`src/rtl/tx_link_arbiter_if.sv`:
```
// tx_link_arbiter_if: requester and transmitter handshake bundle.
// master = arbiter side, slave = requesters + tx block side.
interface tx_link_arbiter_if #(
    parameter int NUM_REQ = 4
);
    localparam int IDW = $clog2(NUM_REQ);

    logic [NUM_REQ-1:0]    Req_Valid;
    logic [32*NUM_REQ-1:0] Req_Data;
    logic [NUM_REQ-1:0]    Req_Ack;
    logic [NUM_REQ-1:0]    Req_Done;
    logic [NUM_REQ-1:0]    Req_Drop;
    logic                  TxData_Valid;
    logic [31:0]           TxData;
    logic                  Error_Ack;
    logic                  Tx_Ready;
    logic                  Tx_Error;
    logic [IDW-1:0]        Grant_Id;
    logic                  Busy;

    modport master (
        input  Req_Valid, Req_Data, Tx_Ready, Tx_Error,
        output Req_Ack, Req_Done, Req_Drop,
        output TxData_Valid, TxData, Error_Ack,
        output Grant_Id, Busy
    );

    modport slave (
        output Req_Valid, Req_Data, Tx_Ready, Tx_Error,
        input  Req_Ack, Req_Done, Req_Drop,
        input  TxData_Valid, TxData, Error_Ack,
        input  Grant_Id, Busy
    );
endinterface

```
`src/rtl/tx_link_arbiter.sv`:
```
// tx_link_arbiter: round-robin share of one serial tx among NUM_REQ
// requesters, with a post-send error window and bounded retransmission.
// Ports: Clk_s, Rst_n (async, active-low); bus (master modport):
//   Req_Valid/Req_Data in, Req_Ack/Req_Done/Req_Drop pulses out,
//   TxData_Valid/TxData/Error_Ack out, Tx_Ready/Tx_Error in,
//   Grant_Id/Busy status out. All outputs registered.
module tx_link_arbiter #(
    parameter int NUM_REQ   = 4,
    parameter int MAX_RETRY = 2,
    parameter int ERR_WAIT  = 8
) (
    input  logic Clk_s,
    input  logic Rst_n,
    tx_link_arbiter_if.master bus
);
    localparam int IDW = $clog2(NUM_REQ);
    localparam int RW  = $clog2(MAX_RETRY + 2);
    localparam int CW  = (ERR_WAIT > 1) ? $clog2(ERR_WAIT) : 1;

    typedef enum logic [2:0] {
        S_IDLE, S_SEND, S_XMIT, S_CHECK, S_ERRACK
    } state_t;

    state_t             r_state;
    logic [IDW-1:0]     r_ptr;
    logic [IDW-1:0]     r_gnt;
    logic [31:0]        r_buf;
    logic               r_valid;
    logic               r_eack;
    logic               r_busy;
    logic               r_stale;
    logic [RW-1:0]      r_retry;
    logic [CW-1:0]      r_cnt;
    logic [NUM_REQ-1:0] r_ack;
    logic [NUM_REQ-1:0] r_done;
    logic [NUM_REQ-1:0] r_drop;

    logic               w_any;
    logic [IDW-1:0]     w_gid;

    // Scan downward so the last hit is the nearest one above r_ptr.
    always_comb begin
        w_any = 1'b0;
        w_gid = '0;
        for (int k = NUM_REQ; k >= 1; k--) begin
            int idx;
            idx = int'(r_ptr) + k;
            if (idx >= NUM_REQ)
                idx = idx - NUM_REQ;
            if (bus.Req_Valid[IDW'(idx)]) begin
                w_any = 1'b1;
                w_gid = IDW'(idx);
            end
        end
    end

    always_ff @(posedge Clk_s or negedge Rst_n) begin
        if (!Rst_n) begin
            r_state <= S_IDLE;
            r_ptr   <= IDW'(NUM_REQ - 1);
            r_gnt   <= '0;
            r_buf   <= '0;
            r_valid <= 1'b0;
            r_eack  <= 1'b0;
            r_busy  <= 1'b0;
            r_stale <= 1'b0;
            r_retry <= '0;
            r_cnt   <= '0;
            r_ack   <= '0;
            r_done  <= '0;
            r_drop  <= '0;
        end else begin
            r_ack  <= '0;
            r_done <= '0;
            r_drop <= '0;
            unique case (r_state)
                S_IDLE: begin
                    if (w_any) begin
                        r_gnt        <= w_gid;
                        r_buf        <= bus.Req_Data[32*int'(w_gid) +: 32];
                        r_ack[w_gid] <= 1'b1;
                        r_retry      <= '0;
                        r_busy       <= 1'b1;
                        r_state      <= S_SEND;
                    end
                end
                S_SEND: begin
                    if (r_valid) begin
                        if (!bus.Tx_Ready) begin
                            r_valid <= 1'b0;
                            r_state <= S_XMIT;
                        end
                    end else if (bus.Tx_Error) begin
                        // Leftover error from before this send: clear it,
                        // but it is not charged against the retry budget.
                        r_eack  <= 1'b1;
                        r_stale <= 1'b1;
                        r_state <= S_ERRACK;
                    end else if (bus.Tx_Ready) begin
                        r_valid <= 1'b1;
                    end
                end
                S_XMIT: begin
                    if (bus.Tx_Ready) begin
                        r_cnt   <= CW'(ERR_WAIT - 1);
                        r_state <= S_CHECK;
                    end
                end
                S_CHECK: begin
                    if (bus.Tx_Error) begin
                        r_eack  <= 1'b1;
                        r_stale <= 1'b0;
                        r_state <= S_ERRACK;
                    end else if (r_cnt == '0) begin
                        r_done[r_gnt] <= 1'b1;
                        r_ptr         <= r_gnt;
                        r_busy        <= 1'b0;
                        r_state       <= S_IDLE;
                    end else begin
                        r_cnt <= r_cnt - CW'(1);
                    end
                end
                S_ERRACK: begin
                    if (!bus.Tx_Error) begin
                        r_eack <= 1'b0;
                        if (r_stale) begin
                            r_state <= S_SEND;
                        end else if (r_retry < RW'(MAX_RETRY)) begin
                            r_retry <= r_retry + RW'(1);
                            r_state <= S_SEND;
                        end else begin
                            r_drop[r_gnt] <= 1'b1;
                            r_ptr         <= r_gnt;
                            r_busy        <= 1'b0;
                            r_state       <= S_IDLE;
                        end
                    end
                end
                default: r_state <= S_IDLE;
            endcase
        end
    end

    assign bus.Req_Ack      = r_ack;
    assign bus.Req_Done     = r_done;
    assign bus.Req_Drop     = r_drop;
    assign bus.TxData_Valid = r_valid;
    assign bus.TxData       = r_buf;
    assign bus.Error_Ack    = r_eack;
    assign bus.Grant_Id     = r_gnt;
    assign bus.Busy         = r_busy;
endmodule
```
`src/flat_wrapper.sv`:
```
// flat-port wrapper written by rule: the top's interface ports become plain ports
module tx_link_arbiter_flat 
#(
    parameter int NUM_REQ   = 4,
    parameter int MAX_RETRY = 2,
    parameter int ERR_WAIT  = 8
)
  (Clk_s, Rst_n, bus_Req_Valid, bus_Req_Data, bus_Tx_Ready, bus_Tx_Error, bus_Req_Ack, bus_Req_Done, bus_Req_Drop, bus_TxData_Valid, bus_TxData, bus_Error_Ack, bus_Grant_Id, bus_Busy);
  tx_link_arbiter_if #(.NUM_REQ(NUM_REQ)) bus_i ();
  input  logic Clk_s;
  input  logic Rst_n;
  input wire logic [$bits(bus_i.Req_Valid)-1:0] bus_Req_Valid;
  input wire logic [$bits(bus_i.Req_Data)-1:0] bus_Req_Data;
  input wire logic [$bits(bus_i.Tx_Ready)-1:0] bus_Tx_Ready;
  input wire logic [$bits(bus_i.Tx_Error)-1:0] bus_Tx_Error;
  output wire logic [$bits(bus_i.Req_Ack)-1:0] bus_Req_Ack;
  output wire logic [$bits(bus_i.Req_Done)-1:0] bus_Req_Done;
  output wire logic [$bits(bus_i.Req_Drop)-1:0] bus_Req_Drop;
  output wire logic [$bits(bus_i.TxData_Valid)-1:0] bus_TxData_Valid;
  output wire logic [$bits(bus_i.TxData)-1:0] bus_TxData;
  output wire logic [$bits(bus_i.Error_Ack)-1:0] bus_Error_Ack;
  output wire logic [$bits(bus_i.Grant_Id)-1:0] bus_Grant_Id;
  output wire logic [$bits(bus_i.Busy)-1:0] bus_Busy;
  assign bus_i.Req_Valid = bus_Req_Valid;
  assign bus_i.Req_Data = bus_Req_Data;
  assign bus_i.Tx_Ready = bus_Tx_Ready;
  assign bus_i.Tx_Error = bus_Tx_Error;
  assign bus_Req_Ack = bus_i.Req_Ack;
  assign bus_Req_Done = bus_i.Req_Done;
  assign bus_Req_Drop = bus_i.Req_Drop;
  assign bus_TxData_Valid = bus_i.TxData_Valid;
  assign bus_TxData = bus_i.TxData;
  assign bus_Error_Ack = bus_i.Error_Ack;
  assign bus_Grant_Id = bus_i.Grant_Id;
  assign bus_Busy = bus_i.Busy;
  tx_link_arbiter #(.NUM_REQ(NUM_REQ), .MAX_RETRY(MAX_RETRY), .ERR_WAIT(ERR_WAIT)) u_core (.Clk_s(Clk_s), .Rst_n(Rst_n), .bus(bus_i));
endmodule
```
`config.mk`:
```
export PLATFORM = asap7
export DESIGN_NAME = tx_link_arbiter_flat
export DESIGN_NICKNAME = d
export VERILOG_FILES = /design/src/rtl/tx_link_arbiter_if.sv /design/src/rtl/tx_link_arbiter.sv /design/src/flat_wrapper.sv
export SDC_FILE = /design/constraint.sdc
export NUM_CORES = 1
export LEC_CHECK = 0
export BUFFER_PORTS_ARGS = -buffer_cell BUFx4_ASAP7_75t_R
export CAP_MARGIN = 20
export CORE_MARGIN = 1
export CORE_UTILIZATION = 47
export CORNER = TC
export CTS_BUF_LIST = BUFx4_ASAP7_75t_R
export DETAILED_ROUTE_END_ITERATION = 12
export GPL_TIMING_DRIVEN = 1
export PLACE_DENSITY = 0.78
export SLEW_MARGIN = 20
export SYNTH_ARGS = -nofsm -noshare
export SYNTH_HDL_FRONTEND = slang
export SYNTH_SLANG_ARGS = --single-unit
```
`constraint.sdc`:
```
# times in ps, capacitances in fF
create_clock -name Clk_s -period 680 [get_ports Clk_s]
set_clock_uncertainty 15 [all_clocks]
set_input_delay 34 -clock Clk_s [delete_from_list [all_inputs] [get_ports Clk_s]]
set_output_delay 34 -clock Clk_s [all_outputs]
set_load 10 [all_outputs]
```
## Yosys cells after proc, flatten, opt, wreduce, memory -nomap -nowiden

Index checks and enable logic that the tools add are counted.

| cells by class | value |
|---|---|
| muxes and demuxes | 81 |
| $lt $le $gt $ge | 13 |
| add/subtract/negate cells | 10 |
| reductions and logical operators | 18 |
| eq/ne operators | 19 |
| shifts and indexed selects | 1 |

Operators by type and width:

| kind | count |
|---|---|
| $shiftx 128x8->32 | 1 |
| $mux 3 | 12 |
| $mux 4 | 9 |
| $mux 2 | 17 |
| $mux 1 | 30 |
| $ne 2x2->1 const B | 9 |
| $lt 2x4->1 const B | 4 |
| $pmux 3 s5 | 1 |
| $reduce_and 6->1 | 2 |
| $ge 3x3->1 const B | 3 |
| $bmux 1 s2 | 4 |
| $pmux 2 s2 | 2 |
| $reduce_and 4->1 | 2 |
| $reduce_bool 2->1 | 4 |
| $sub 2x1->2 const B | 4 |
| $reduce_and 7->1 | 1 |
| $add 2x2->3 const B | 2 |
| $eq 3x2->1 const B | 2 |
| $logic_not 3->1 | 2 |
| $lt 2x3->1 const B | 2 |
| $ne 2x1->1 const B | 3 |
| $ne 3x2->1 const B | 2 |
| $pmux 1 s3 | 2 |
| $pmux 3 s2 | 1 |
| other kinds (17) | 21 |

| word-level totals | value |
|---|---|
| output and inout port bits | 49 |
| register bits | 60 |

## Depth between registers and ports, before layout

| depth | value |
|---|---|
| depth in word-level cells | 16 |
| depth in mapped cells | 8 |
| depth with buffers taken out | 6 |

## Worst setup path after synthesis

Ideal clock, no wire load.

| timing | value |
|---|---|
| kind | register to register |
| from | register u_core.r_state[1] |
| to | register u_core.r_cnt[1] |
| clock period less this slack | 284.9 ps |
| library setup time | 8.3 ps |
| buffers on the path | 1 |
| stages on the path, launching flop included | 8 |
| data arrival time | 261.5 ps |
| path slack | 395.1 ps |
| path through | DFFASRHQNx1 -> BUFx2 -> INVx2 -> AND4x1 -> OAI21x1 -> OA211x2 -> OR4x1 -> OA21x2 |

| between the ends | value |
|---|---|
| word-level cells in the longest chain between the ends | 3 |

RTL lines:

| item | line | source |
|---|---|---|
| from (decl) | tx_link_arbiter.sv:24 | `state_t r_state;` |
| from (signal assigned) | tx_link_arbiter.sv:59 | `r_state <= S_IDLE;` |
| from (signal assigned) | tx_link_arbiter.sv:84 | `r_state <= S_SEND;` |
| from (signal assigned) | tx_link_arbiter.sv:91 | `r_state <= S_XMIT;` |
| $eq 3x2->1 | tx_link_arbiter.sv:76 | `unique case (r_state)` |
| $ne 2x2->1 (no line) / $reduce_bool 2->1 (equally long branches) | n/a |  |
| $reduce_and 4->1 (no line) | n/a |  |
| to (signal assigned) | tx_link_arbiter.sv:105 | `r_cnt <= CW'(ERR_WAIT - 1);` |
| to (signal assigned) | tx_link_arbiter.sv:120 | `r_cnt <= r_cnt - CW'(1);` |
| to (decl) | tx_link_arbiter.sv:33 | `logic [CW-1:0] r_cnt;` |

Parallel ways exist; a longest one is shown, timed or not.
A chain may end at the register's enable or synchronous reset.

## Final worst setup path

| timing | value |
|---|---|
| from | register u_core.r_ptr[0] |
| to | register u_core.r_buf[8] (netlist: u_core.bus.TxData[8]) |

| between the ends | value |
|---|---|
| word-level cells in the longest chain between the ends | 11 |

RTL lines:

| item | line | source |
|---|---|---|
| from (decl) | tx_link_arbiter.sv:25 | `logic [IDW-1:0] r_ptr;` |
| from (signal assigned) | tx_link_arbiter.sv:60 | `r_ptr <= IDW'(NUM_REQ - 1);` |
| from (signal assigned) | tx_link_arbiter.sv:116 | `r_ptr <= r_gnt;` |
| from (signal assigned) | tx_link_arbiter.sv:133 | `r_ptr <= r_gnt;` |
| $add 2x3->4 | tx_link_arbiter.sv:47 | `idx = int'(r_ptr) + k;` |
| $ge 4x3->1 / $sub 2x1->2 (equally long branches) | tx_link_arbiter.sv:48, tx_link_arbiter.sv:49 |  |
| $mux 2 | tx_link_arbiter.sv:48 | `if (idx >= NUM_REQ)` |
| $bmux 1 s2 | tx_link_arbiter.sv:50 | `if (bus.Req_Valid[IDW'(idx)]) begin` |
| $mux 1 (not written as such) (2 in series) | tx_link_arbiter.sv:50 |  |
| $mux 2 / $mux 1 (equally long branches) (4 in series) | tx_link_arbiter.sv:50 |  |
| $shiftx 128x8->32 / $reduce_and 2->1 (equally long branches) | n/a |  |
| to (signal assigned) | tx_link_arbiter.sv:80 | `r_buf <= bus.Req_Data[32*int'(w_gid) +: 32];` |
| to (decl) | tx_link_arbiter.sv:27 | `logic [31:0] r_buf;` |

Parallel ways exist; a longest one is shown, timed or not. The select of a mux whose other input is x is not followed.

==> impl_metrics.csv <==
group,metric,value,unit
outcome,outcome,"completed",
worst_hold_path,hold_class,"input port to flop",
route,drtAntennaViolNets,0,
layout,final_net_count,814,
die,initial_core_util,0.481,
synthesis,synth_top_cell_by_area,"DFFASRHQNx1",
placed_design,dpl.cell_count,737,
grt,grt_max_degree,67,
clocking,cts-root-buf,"BUFx4",
clocking,cts_buffers,9,
clocking,cts_tree,"done",
worst_setup_path,arrival,398,ps
route,wl,1520,µm
pwr,p_sw,0.000359,W
die,core-area,118,µm²
timing,rsz0062_at_grt,"no",
grt,grt_pass1_wl,2340,µm
clocking,clk_path_buf_depth,2,
route,route.detailed.drc,0,
die,dieHeight,13.0,µm
synthesis,avgSynthCellArea,0.129,µm²
grt,grt.overflow.total,0,
layout,seqCellArea,22.7,µm²
placed_design,gp_congestion,0.549,
timing,final_hold_viol_count,0,
timing,fin_crit,369,ps
synthesis,yosysWarnings,1,
timing,final_max_slew_viol_count,0,
layout,fillCellCount,661,
grt,grt_pass1_vias,4849,
route,viasPerCell,6.55,
synthesis,yosysMostFrequentCell,"AND2x2",
synthesis,syn_inst,439,
pwr,clock_power_share,0.091,
clocking,clkTransAtPathRegs,22,ps
timing,setup_viol,0,
pwr,seq_power_share,0.240,
timing,slew_headroom,0.251,
clocking,htreeDepth,3,
route,drt_iter0_markers,151,
worst_setup_path,slowest_stage,"DFFASRHQNx1",
timing,tns,0,ps
layout,stdcell_count,763,
synthesis,synth-seq-area-share,0.401,
synthesis,mappedNetlistArea,56.7,µm²
timing,max_freq,2710,MHz
synthesis,synthArstFlopShare,1.00,
synthesis,synth_top_cells_by_count,"AND2x2, INVx1, DFFASRHQNx1",
worst_setup_path,path_class,"flop to flop",
synthesis,synthDistinctLibCells,28,
timing,worst_slew_pin_slew,240,ps
layout,syn2layout_area_growth,42.7,%
worst_setup_path,cp_max_fo,30,
die,die_w,13.0,µm
layout,multi_input_area,28.5,µm²
layout,drive_gt1_frac,0.530,
flow_run,max_cap_violations,0,
pwr,cell_internal_pwr,0.000407,W
worst_setup_path,end_kind,"flop",
synthesis,netlist.area_leader.share,0.401,
placed_design,io_buffers,184,
route,drt-pass1-iter-count,4,
synthesis,synth_area_leaders,"DFFASRHQNx1, AND2x2, AO221x1, AO21x1, OA21x2",
placed_design,hpwl,1140,µm
clocking,post_cts_resized,0,
die,std_cell_rows,40,
timing,finalCritPeriodShare,0.543,
pwr,power,0.000766,W
worst_setup_path,critPathLaunchType,"flop",
pwr,power_density,9470,nW/µm²
pwr,power.share.switching,0.468,
die,io_pins,185,
clocking,clk_latency,63,ps
route,num_vias,5000,
synthesis,yosys_register_bits,60,
worst_setup_path,path_cells,"NAND2x1 > OA211x2 > OAI21x1 > BUFx6f > BUFx3 > AND2x2 > OA21x2 > AO221x1",
clocking,cts_sinks,60,
pwr,power_frac_comb,0.669,
synthesis,synth-main-ff-cell,"DFFASRHQNx1",
worst_setup_path,slowest_delay,72,ps
worst_setup_path,required,709,ps
die,die-area,169,µm²
grt,grt_util_all_layers,0.109,
layout,fin_util,0.687,
pwr,power.leakage,66.3,nW
pwr,ir_worst_vdd,4930,µV
route,wl_per_cell,2.00,µm
layout,antenna_cells,0,
cells in the final DEF (no fill, tap or decap), drive strengths merged, types with 9 or more instances in the layout:
cell	n
INV	74
BUF	205
AO221	33
AO21	47
TIEHI	60
AND2	101
AND3	17
AND4	9
OA21	40
DFFASRHQN	60
per-layer routing:
metal  global-route usage  wire (µm)
M4                 0.0354        189
M5                 0.0677        155
M3                  0.212        704
M2                  0.227        469
M6                      0          3
M7                      0          0
cells by family (layout without fill, tap and decap cells):
| logic type | Yosys count | count (layout) | synth area share |
|---|---|---|---|
| DFF | 60 | 60 | 0.401 |
| and+or+nand+nor | 151 | 151 | 0.244 |
| other | 1 | 60 | 0.000772 |
| AOI/OAI and AO/OA | 133 | 133 | 0.258 |
| buffers and inverters | 94 | 279 | 0.0954 |
power groups by stage:
stage / logic (W) / registers, W / clock network [W]
6_report: 0.000513 / 0.000184 / 0.0000696
4_1_cts: 0.000505 / 0.000184 / 0.0000702
3_3_place_gp: 0.000499 / 0.000185 / 0
3_5_place_dp: 0.000503 / 0.000186 / 0
2_1_floorplan: 0.000414 / 0.000177 / 0
5_1_grt: 0.000533 / 0.000186 / 0.0000739
worst paths after layout:
check	cells after the start	endpoint	slack, ps	startpoint
worst min register to register	1	u_core.bus.Busy$_DFFE_PN0P_	44	u_core.bus.Busy$_DFFE_PN0P_
worst max-delay path	8	u_core.bus.TxData[8]$_DFFE_PN0P_	311	u_core.r_ptr[0]$_DFFE_PN1P_
max in group asynchronous	4	u_core.bus.Busy$_DFFE_PN0P_	567	Rst_n
worst max register to register	8	u_core.bus.TxData[8]$_DFFE_PN0P_	311	u_core.r_ptr[0]$_DFFE_PN1P_
worst min-delay path	3	u_core.bus.TxData[14]$_DFFE_PN0P_	4	bus_Req_Data[46]
min in group asynchronous	3	u_core.r_cnt[2]$_DFFE_PN0P_	9	Rst_n
timing repair:
item	in CTS	in global routing
hold endpoints to repair	60	2
setup buffers	0	0
hold buffers	4	2
layout make-up:
| type | instances | share of cell area |
|---|---|---|
| Tie cell | 60 | 0.0324 |
| Sequential cell | 60 | 0.281 |
| Tap cell | 80 | 0.0288 |
| Clock buffer | 9 | 0.0114 |
| Timing Repair Buffer | 196 | 0.251 |
| Clock inverter | 7 | 0.00649 |
| Multi-Input combinational cell | 284 | 0.352 |
| Inverter | 67 | 0.0364 |
flip-flops by register name, indices dropped and copies added, names as in the netlist, 2 cells and up:
signal and flops:
u_core.r_state 3, u_core.r_cnt 3, u_core.r_ptr 2, u_core.bus.TxData 32, u_core.bus.Req_Drop 4, u_core.bus.Grant_Id 2, u_core.bus.Req_Done 4, u_core.bus.Req_Ack 4
u_core.r_retry 2
worst max-delay path: cells and delay by family, from the launching register on:
kind / cells / cell delay, ps
simple gates: 2 / 49
flops: 1 / 72
compound gates: 4 / 123
buf+inv: 2 / 78
through the flow:
stage | setup slack, ps | area, µm² | hold slack, ps
after floorplan | 395 | 59.3 | -7.67
after global placement | 260 | 78.1 | 43.6
after detailed placement | 251 | 78.1 | 45.4
after CTS | 253 | 79.8 | 0.366
after global routing | 301 | 80.9 | 1.24
final | 311 | 80.9 | 3.94
Power figures use the tool's default switching activity.
